`src/rtl/instruction_fetch_pkg.sv`:
```
// Shared fetch-stage definitions: FSM state encoding and the default
// address/instruction widths also used by program_counter and decode.
package instruction_fetch_pkg;

  localparam int unsigned IF_ADDR_WIDTH  = 16;
  localparam int unsigned IF_INSTR_WIDTH = 32;

  typedef enum logic [1:0] {
    ST_IDLE  = 2'd0,
    ST_FETCH = 2'd1,
    ST_DRAIN = 2'd2,
    ST_HOLD  = 2'd3
  } fetch_state_e;

endpackage

```
`src/rtl/instruction_fetch_ifid_reg.sv`:
```
// IF/ID pipeline register: clear drops the valid bit, load captures a new
// instruction and its address, otherwise every field holds.
module ifid_reg
  import instruction_fetch_pkg::*;
#(
  parameter int unsigned ADDR_WIDTH  = IF_ADDR_WIDTH,
  parameter int unsigned INSTR_WIDTH = IF_INSTR_WIDTH
) (
  input  logic                   clk,
  input  logic                   reset_n,
  input  logic                   clear,
  input  logic                   load,
  input  logic [INSTR_WIDTH-1:0] load_instr,
  input  logic [ADDR_WIDTH-1:0]  load_pc,
  output logic                   valid,
  output logic [INSTR_WIDTH-1:0] instr,
  output logic [ADDR_WIDTH-1:0]  pc,
  output logic [ADDR_WIDTH-1:0]  pc_plus1
);

  logic                   valid_q, valid_d;
  logic [INSTR_WIDTH-1:0] instr_q, instr_d;
  logic [ADDR_WIDTH-1:0]  pc_q, pc_d;
  logic [ADDR_WIDTH-1:0]  pc_plus1_q, pc_plus1_d;

  always_comb begin
    valid_d    = valid_q;
    instr_d    = instr_q;
    pc_d       = pc_q;
    pc_plus1_d = pc_plus1_q;
    if (clear) begin
      valid_d = 1'b0;
    end else if (load) begin
      valid_d    = 1'b1;
      instr_d    = load_instr;
      pc_d       = load_pc;
      pc_plus1_d = load_pc + ADDR_WIDTH'(1);
    end else begin
      valid_d = valid_q;
    end
  end

  always_ff @(posedge clk or negedge reset_n) begin
    if (!reset_n) begin
      valid_q    <= 1'b0;
      instr_q    <= '0;
      pc_q       <= '0;
      pc_plus1_q <= ADDR_WIDTH'(1);
    end else begin
      valid_q    <= valid_d;
      instr_q    <= instr_d;
      pc_q       <= pc_d;
      pc_plus1_q <= pc_plus1_d;
    end
  end

  assign valid    = valid_q;
  assign instr    = instr_q;
  assign pc       = pc_q;
  assign pc_plus1 = pc_plus1_q;

endmodule

```
`src/rtl/instruction_fetch.sv`:
```
// Fetch stage: PC update, imem req/ack handshake, redirect drain and IF/ID load.
// Define IFETCH_SKID_EN to capture stalled responses in a 1-entry skid buffer.
module instruction_fetch
  import instruction_fetch_pkg::*;
#(
  parameter int unsigned ADDR_WIDTH  = IF_ADDR_WIDTH,
  parameter int unsigned INSTR_WIDTH = IF_INSTR_WIDTH
) (
  input  logic                   clk,
  input  logic                   reset_n,
  input  logic [ADDR_WIDTH-1:0]  pc_cur,
  output logic [ADDR_WIDTH-1:0]  pc_next,
  output logic                   pc_write,
  output logic                   imem_req,
  output logic [ADDR_WIDTH-1:0]  imem_addr,
  input  logic                   imem_ack,
  input  logic [INSTR_WIDTH-1:0] imem_rdata,
  input  logic                   stall,
  input  logic                   flush,
  input  logic                   branch_taken,
  input  logic [ADDR_WIDTH-1:0]  branch_target,
  output logic                   ifid_valid,
  output logic [INSTR_WIDTH-1:0] ifid_instr,
  output logic [ADDR_WIDTH-1:0]  ifid_pc,
  output logic [ADDR_WIDTH-1:0]  ifid_pc_plus1
);

  fetch_state_e           state_q, state_d;
  logic [ADDR_WIDTH-1:0]  req_addr_q, req_addr_d;
  logic [ADDR_WIDTH-1:0]  imem_addr_q, imem_addr_d;
  logic                   imem_req_q, imem_req_d;
  logic [ADDR_WIDTH-1:0]  seq_addr_s;
  logic                   ifid_load_s, ifid_clear_s;
  logic [INSTR_WIDTH-1:0] ifid_load_instr_s;
  logic [ADDR_WIDTH-1:0]  ifid_load_pc_s;
`ifdef IFETCH_SKID_EN
  logic [INSTR_WIDTH-1:0] skid_instr_q, skid_instr_d;
  logic [ADDR_WIDTH-1:0]  skid_pc_q, skid_pc_d;
`endif

  assign seq_addr_s = req_addr_q + ADDR_WIDTH'(1);

  // req_addr is the next address to fetch; imem_addr_q keeps the outstanding one in DRAIN.
  always_comb begin
    state_d           = state_q;
    req_addr_d        = req_addr_q;
    imem_addr_d       = imem_addr_q;
    imem_req_d        = imem_req_q;
    pc_write          = 1'b0;
    pc_next           = req_addr_q;
    ifid_load_s       = 1'b0;
    ifid_load_instr_s = imem_rdata;
    ifid_load_pc_s    = req_addr_q;
`ifdef IFETCH_SKID_EN
    skid_instr_d      = skid_instr_q;
    skid_pc_d         = skid_pc_q;
`endif
    if (branch_taken) begin
      pc_write   = 1'b1;
      pc_next    = branch_target;
      req_addr_d = branch_target;
      case (state_q)
        ST_FETCH, ST_DRAIN: begin
          if (imem_ack) begin
            state_d     = ST_FETCH;
            imem_addr_d = branch_target;
          end else begin
            state_d     = ST_DRAIN;
          end
        end
        default: begin
          state_d     = ST_FETCH;
          imem_req_d  = 1'b1;
          imem_addr_d = branch_target;
        end
      endcase
    end else begin
      case (state_q)
        ST_IDLE: begin
          state_d     = ST_FETCH;
          req_addr_d  = pc_cur;
          imem_addr_d = pc_cur;
          imem_req_d  = 1'b1;
        end
        ST_FETCH: begin
          if (imem_ack && !flush && !stall) begin
            ifid_load_s = 1'b1;
            pc_write    = 1'b1;
            pc_next     = seq_addr_s;
            req_addr_d  = seq_addr_s;
            imem_addr_d = seq_addr_s;
`ifdef IFETCH_SKID_EN
          end else if (imem_ack && !flush) begin
            skid_instr_d = imem_rdata;
            skid_pc_d    = req_addr_q;
            pc_write     = 1'b1;
            pc_next      = seq_addr_s;
            req_addr_d   = seq_addr_s;
            imem_addr_d  = seq_addr_s;
            imem_req_d   = 1'b0;
            state_d      = ST_HOLD;
`endif
          end else begin
            // No ack, or a flushed/stalled ack: the same address is requested again.
            state_d = ST_FETCH;
          end
        end
        ST_DRAIN: begin
          if (imem_ack) begin
            state_d     = ST_FETCH;
            imem_addr_d = req_addr_q;
          end else begin
            state_d     = ST_DRAIN;
          end
        end
`ifdef IFETCH_SKID_EN
        ST_HOLD: begin
          if (flush) begin
            state_d     = ST_FETCH;
            imem_req_d  = 1'b1;
            imem_addr_d = req_addr_q;
          end else if (stall) begin
            state_d     = ST_HOLD;
          end else begin
            ifid_load_s       = 1'b1;
            ifid_load_instr_s = skid_instr_q;
            ifid_load_pc_s    = skid_pc_q;
            state_d           = ST_FETCH;
            imem_req_d        = 1'b1;
            imem_addr_d       = req_addr_q;
          end
        end
`endif
        default: begin
          state_d    = ST_IDLE;
          imem_req_d = 1'b0;
        end
      endcase
    end
    // An unstalled cycle with nothing to load leaves a bubble in IF/ID.
    ifid_clear_s = branch_taken | flush | (!stall & !ifid_load_s);
  end

  always_ff @(posedge clk or negedge reset_n) begin
    if (!reset_n) begin
      state_q     <= ST_IDLE;
      req_addr_q  <= '0;
      imem_addr_q <= '0;
      imem_req_q  <= 1'b0;
    end else begin
      state_q     <= state_d;
      req_addr_q  <= req_addr_d;
      imem_addr_q <= imem_addr_d;
      imem_req_q  <= imem_req_d;
    end
  end

`ifdef IFETCH_SKID_EN
  always_ff @(posedge clk or negedge reset_n) begin
    if (!reset_n) begin
      skid_instr_q <= '0;
      skid_pc_q    <= '0;
    end else begin
      skid_instr_q <= skid_instr_d;
      skid_pc_q    <= skid_pc_d;
    end
  end
`endif

  assign imem_req  = imem_req_q;
  assign imem_addr = imem_addr_q;

  ifid_reg #(
    .ADDR_WIDTH (ADDR_WIDTH),
    .INSTR_WIDTH(INSTR_WIDTH)
  ) u_ifid_reg (
    .clk       (clk),
    .reset_n   (reset_n),
    .clear     (ifid_clear_s),
    .load      (ifid_load_s),
    .load_instr(ifid_load_instr_s),
    .load_pc   (ifid_load_pc_s),
    .valid     (ifid_valid),
    .instr     (ifid_instr),
    .pc        (ifid_pc),
    .pc_plus1  (ifid_pc_plus1)
  );

endmodule

```
`config.mk`:
```
export PLATFORM = ihp-sg13g2
export DESIGN_NAME = instruction_fetch
export DESIGN_NICKNAME = d
export VERILOG_FILES = /design/src/rtl/instruction_fetch_pkg.sv /design/src/rtl/instruction_fetch_ifid_reg.sv /design/src/rtl/instruction_fetch.sv
export SDC_FILE = /design/constraint.sdc
export NUM_CORES = 1
export LEC_CHECK = 0
export ABC_AREA = 1
export BUFFER_PORTS_ARGS = -buffer_cell sg13g2_buf_2
export CAP_MARGIN = 40
export CORE_UTILIZATION = 55
export DETAILED_ROUTE_END_ITERATION = 7
export PLACE_DENSITY = 0.84
export REMOVE_ABC_BUFFERS = 1
export SKIP_LAST_GASP = 1
export SLEW_MARGIN = 30
export SYNTH_ARGS = -nofsm -noshare
export SYNTH_HDL_FRONTEND = slang
export SYNTH_SLANG_ARGS = --single-unit
```
`constraint.sdc`:
```
create_clock -name clk -period 3.63 [get_ports clk]
set_input_delay 0.1815 -clock clk [delete_from_list [all_inputs] [get_ports clk]]
set_output_delay 0.1815 -clock clk [all_outputs]
set_load 0.01 [all_outputs]
```
==> results_dict.tcl, run 1 <==
set metrics [dict create \
    status "finished with violations" \
    violations "fanout limit" \
    syn2layout_area_growth_pct 22.3 \
    setup_viol 0 \
    cp_cell_sequence "nand2_2 > nor3_2 > nand4_1 > nor3_2 > nand4_1 > nor3_2 > xnor2_1 > nand2_2 > nand2_2 > o21ai_1 > nand2_2 > nand2_2 > buf_2" \
    reg2reg_to "u_ifid_reg.instr[23]" \
    cts.path.max_buffers 2 \
    rsz0062_at_grt "no" \
    regToRegSetupSlack_ns 1.17 \
    drt-pass1-iter-count 5 \
    gp_congestion 0.544 \
    yosysUniqueCellTypes 25 \
    synth_area_leader_cell "dfrbpq_1" \
    cts-root-buf "buf_4" \
    fillers 815 \
    p_leak_nw 402 \
    criticalPathCategory "flip-flop to output pin" \
    design.die.area_mm2 0.0274 \
    synth.area.top_cells "dfrbpq_1 (52%), mux2_1 (7.4%), a21oi_1 (6.8%), nand2_1 (5.8%), o21ai_1 (5.7%)" \
    start_util_pct 56.0 \
    place_ws_ns 1.21 \
    drv_fanout 1 \
    synth_top_area_share_pct 52.4 \
    final_area_mm2 0.0114 \
    synth_seq_cells 100 \
    grt.total_usage_pct 10.8 \
    cp.required_ns 3.45 \
    timing.rr.start "state_q[0]" \
    yosys_warnings 1 \
    cts_buffers 17 \
    wirelength_um 22100 \
    crit_top_cell "nand2_2" \
    grt_pass1_vias 4940 \
    worst_r2r_path_depth 9 \
    cts_tree "done" \
    tightest_slew_ns 0.450 \
    postCtsSetupRepairBufs 0 \
    dp_cells 766 \
    synth-seq-area-share_pct 52.4 \
    place.detailed.hpwl_um 17800 \
    startpoint "ifid_load_pc_s[0]" \
    nets 855 \
    final_hold_viol_count 0 \
    power.density_mw_per_mm2 305 \
    core_area_mm2 0.0167 \
    setup_tns_ns 0 \
    post_cts_resized 0 \
    synth.avg_cell_area_um2 16.3 \
    cp.arrival_ns 2.59 \
    worstSetupStartpointType "flip-flop" \
    drtIter0Drc 355 \
    drive_above_1_share_pct 25.2 \
    slew_violations 0 \
    hold_class "primary input to flip-flop" \
    routedWlPerCell_um 27.8 \
    postLayoutCoreUtil_pct 68.5 \
    numPortBuffers 168 \
    worstPathMaxFanout 7 \
    chipHeight_um 165 \
    vias_per_cell 6.04 \
    antenna_found_initial 0 \
    cpMaxStageDelayCell "nand4_1" \
    die_x_um 165 \
    cp-end-kind "output pin" \
    vias 4802 \
    period_share_pct 76.3 \
    syn-instance-count 575 \
    clk_pin_slew_worst_paths_ns 0.04 \
    fmax_mhz 361 \
    htree_levels 4 \
    synth_area_mm2 0.00936 \
    cts_sinks 100 \
    grt_max_degree 17 \
    setup_ws_ns 0.859 \
    max_slew_margin_pct 82.0 \
    cts_hold_buf 0 \
    finalCriticalPeriod_ns 2.77 \
    overflow 0 \
    n_tap_cell 0 \
    antenna_left 0 \
    ir_drop_uv 7430 \
    clk_latency_ns 0.34 \
    antenna_cells 0 \
    dpl_cell_area_mm2 0.0110 \
    num_rows 34 \
    skew_ns 0.00506 \
    final_cells 795 \
    drc 0 \
    crit_end "pc_next[14]" \
    grt_pass1_wl_um 33600 \
    max_stage_delay_ns 0.34 \
    synth_ff_type "dfrbpq_1" \
    ios 169 \
    cap_violations 0 \
]
final cells by class:
class                   count  area, µm²  share of cell area (%)
inverters                  60        327                    2.85
clock buffers              17        392                    3.42
repair buffers            227       1950                    17.1
clock inverters            12       65.3                   0.571
multi-input cells         379       3810                    33.3
flip-flops and latches    100       4900                    42.8
cell usage in the layout (no fill, tap or decap):
master,count
a21o_1,22
buf_2,168
a221oi_1,3
nand2_1,75
o21ai_1,59
nor2_1,43
a22oi_1,21
mux2_1,38
xnor2_1,8
nand2b_1,4
and2_1,3
xor2_1,1
buf_4,1
nand4_1,2
nor3_1,3
inv_1,72
nand3_1,8
dfrbpq_1,100
nor3_2,4
nor2b_1,3
nand2_2,11
buf_1,59
buf_8,16
a21oi_1,70
nand3b_1,1
how the worst min path moves through the flow:
stage	startpoint	to	slack, ns	cells past startpoint
2_1_floorplan	branch_taken	state_q[0]	0.26	1
3_3_place_gp	imem_addr[11]	imem_addr[11]	0.28	2
3_5_place_dp	state_q[0]	imem_req	0.28	1
4_1_cts	imem_rdata[28]	u_ifid_reg.instr[28]	0.02	2
5_1_grt	imem_rdata[28]	u_ifid_reg.instr[28]	0.003	2
6_report	imem_rdata[28]	u_ifid_reg.instr[28]	0.03	2
worst max-delay path, delay by kind of cell (launching register included):
kind,cells,cell delay [ns]
xor gates and xnor gates,1,0.22
DFF,1,0.27
AOI/OAI and AO/OA,1,0.06
and+or+nand+nor,10,1.60
buffers and inverters,1,0.08
cell families (layout without fill, tap and decap cells):
family                 after synthesis  after routing  share of synthesized area [%]
flip-flops                         100            100                           52.4
multiplexers                        38             38                           7.37
XOR/XNOR                             9              9                           1.40
AND/OR/NAND/NOR                    157            157                           13.5
buffers and inverters               96            316                           6.92
AO/OA/AOI/OAI                      175            175                           18.4
through the flow:
stage,hold slack [ns],total power [W]
after global routing,0.00346,0.00364
after CTS,0.0226,0.00350
after detailed placement,0.283,0.00287
final,0.0345,0.00349
after global placement,0.283,0.00285
after floorplan,0.255,0.00244
synth_stat cells (8+ instances only):
cell type	number
a21oi_1	70
nor2_1	43
nand2_2	11
dfrbpq_1	100
mux2_1	38
o21ai_1	59
nand2_1	75
buf_1	29
a22oi_1	21
xnor2_1	8
inv_1	60
nand3_1	8
a21o_1	22
sequential cells by signal, indices dropped and copies added (netlist names):
signal               count
u_ifid_reg.pc           16
imem_req                 1
u_ifid_reg.valid         1
u_ifid_reg.pc_plus1     16
ifid_load_pc_s          16
imem_addr               16
state_q                  2
u_ifid_reg.instr        32
where the power goes:
part | internal, W | total (W) | switching [W]
clock | 0.000343 | 0.000628 | 0.000285
combinational | 0.000380 | 0.000821 | 0.000441
sequential | 0.00191 | 0.00204 | 0.000126
routing by layer:
metal	track usage [%]	vias to the layer above	routed length, µm
Metal1	-	2440	-
Metal5	0	-	0
Metal3	17.6	176	10600
Metal2	26.2	2186	10400
Metal4	0.169	0	1070
(Power assumes the default switching activity.)
==> inputs of run 2 (changes only) <==
CORE_UTILIZATION = 48   (was 55)
PLACE_DENSITY = 0.78   (was 0.84)
clock period = 2.25 ns   (was 3.63 ns; I/O delays follow)
==> run 2 against run 1 <==
  * The flow still finishes with violations (fanout limit)
  * Core utilization down 2.8 points
  * Clock skew up 0.011 ns
  * Largest power group unchanged
  * Largest cell class unchanged
  * Register-to-register slack worse by 0.84 ns
  * Sequential share of layout area down 3.3 points
  * Die area up 11%
  * Worst setup slack worse by 0.74 ns
==> results_dict.tcl, run 2 (same netlist as run 1, synthesis figures left out) <==
set metrics [dict create \
    status "finished with violations" \
    violations "fanout limit" \
    fmax_mhz 470 \
    ir_drop_uv 29900 \
    antenna_cells 0 \
    grt_pass1_vias 5132 \
    cts-root-buf "buf_8" \
    num_rows 36 \
    die_x_um 175 \
    n_tap_cell 0 \
    design.die.area_mm2 0.0305 \
    grt_pass1_wl_um 36200 \
    vias 5167 \
    rsz0062_at_grt "yes" \
    setup_viol 0 \
    clk_pin_slew_worst_paths_ns 0.03 \
    min_from "imem_rdata[24]" \
    syn2layout_area_growth_pct 32.8 \
    max_slew_margin_pct 85.0 \
    drtIter0Drc 333 \
    cap_violations 0 \
    cp-end-kind "output pin" \
    startpoint "ifid_load_pc_s[1]" \
    skew_ns 0.0166 \
    place.detailed.hpwl_um 18000 \
    chipHeight_um 175 \
    hold_class "primary input to flip-flop" \
    hold_slack_ns 0.0159 \
    ios 169 \
    tightest_slew_ns 0.377 \
    clk_latency_ns 0.31 \
    numPortBuffers 168 \
    power.density_mw_per_mm2 509 \
    worstPathMaxFanout 4 \
    vias_per_cell 6.14 \
    wirelength_um 24500 \
    start_util_pct 49.4 \
    drv_fanout 1 \
    cp.arrival_ns 2.02 \
    worstSetupStartpointType "flip-flop" \
    drt-pass1-iter-count 4 \
    nets 902 \
    core_area_mm2 0.0189 \
    slew_violations 0 \
    antenna_left 0 \
    layout_common_cells "buf_2 (172), dfrbpq_1 (96), nand2_1 (74)" \
    criticalPathCategory "flip-flop to output pin" \
    cts_buffers 17 \
    postLayoutCoreUtil_pct 65.6 \
    cts_sinks 100 \
    overflow 0 \
    routedWlPerCell_um 29.1 \
    final_area_mm2 0.0124 \
    period_share_pct 94.6 \
    p_leak_nw 513 \
    final_hold_viol_count 0 \
    drive_above_1_share_pct 25.1 \
    grt_max_degree 17 \
    gp_congestion 0.547 \
    cp.required_ns 2.14 \
    final_common_cell "buf_2" \
    drc 0 \
    grt.total_usage_pct 10.4 \
    timing.rr.start "state_q[0]" \
    finalCriticalPeriod_ns 2.13 \
    largest_register_ffs 32 \
    dpl_cell_area_mm2 0.0110 \
    total_power_w 0.00632 \
    cts.path.max_buffers 2 \
    fillers 886 \
    htree_levels 4 \
    cts_tree "done" \
    antenna_found_initial 0 \
]
run 2: cell count changes in the layout (fill, tap and decap cells not counted), moves of 4 or more:
cell,delta
buf_1,+14
buf_16,+16
buf_2,+4
buf_8,-15
dfrbpq_1,-4
dfrbpq_2,+4
dlygate4sd3_1,+29
run 2: where the power goes:
part,internal [W],total [W],switching [W]
Combinational,0.000650,0.00141,0.000760
Sequential,0.00309,0.00329,0.000198
Clock,0.00108,0.00162,0.000543
run 2: worst paths after layout:
check                           slack [ns]  cells past startpoint              endpoint
worst min register to register        0.29                      2          imem_addr[5]
worst min-delay path                  0.02                      2  u_ifid_reg.instr[24]
worst max-delay path                  0.12                     14           pc_next[14]
min in group asynchronous             0.06                      1      u_ifid_reg.pc[5]
max in group asynchronous             1.42                      4    ifid_load_pc_s[12]
worst max register to register        0.33                     13          imem_addr[9]
run 2: layer usage:
layer	wire, µm	GRT usage, %
Metal5	0	0
Metal4	1120	0.148
Metal3	11300	16.8
Metal2	12000	25.5
run 2: layout make-up:
| class | count | area [µm²] | share of cell area [%] |
|---|---|---|---|
| flip-flops and latches | 100 | 4910 | 39.5 |
| multi-input cells | 379 | 3810 | 30.7 |
| repair buffers | 274 | 2560 | 20.6 |
| clock buffers | 17 | 749 | 6.03 |
| inverters | 60 | 330 | 2.66 |
| clock inverters | 12 | 65.3 | 0.526 |
run 2: repair_timing:
action | in CTS | in global routing
hold buffers | 13 | 16
endpoints found under the hold margin | 13 | 16
setup buffers | 3 | 10
resized for setup | 0 | 7
pin swaps | 2 | 8
setup endpoints to repair | 4 | 6
run 2: critical path, stage by stage, from the launching register on:
cell      delay [ns]
dfrbpq_2        0.20
nand2_2         0.07
nor3_2          0.17
nand4_1         0.19
nor3_2          0.14
nand4_1         0.12
buf_2           0.12
nor3_2          0.18
xnor2_1         0.18
nand2_2         0.07
nand2_2         0.04
o21ai_1         0.07
nand2_2         0.04
nand2_2         0.04
buf_2           0.08
run 2: through the flow:
stage	setup TNS, ns	instances	setup WS [ns]
after global placement	0	771	0.253
after CTS	0	816	0.0414
after detailed placement	0	771	0.175
final	0	842	0.122
after global routing	-0.100	842	-0.0536
after floorplan	-278.17	539	-3.96
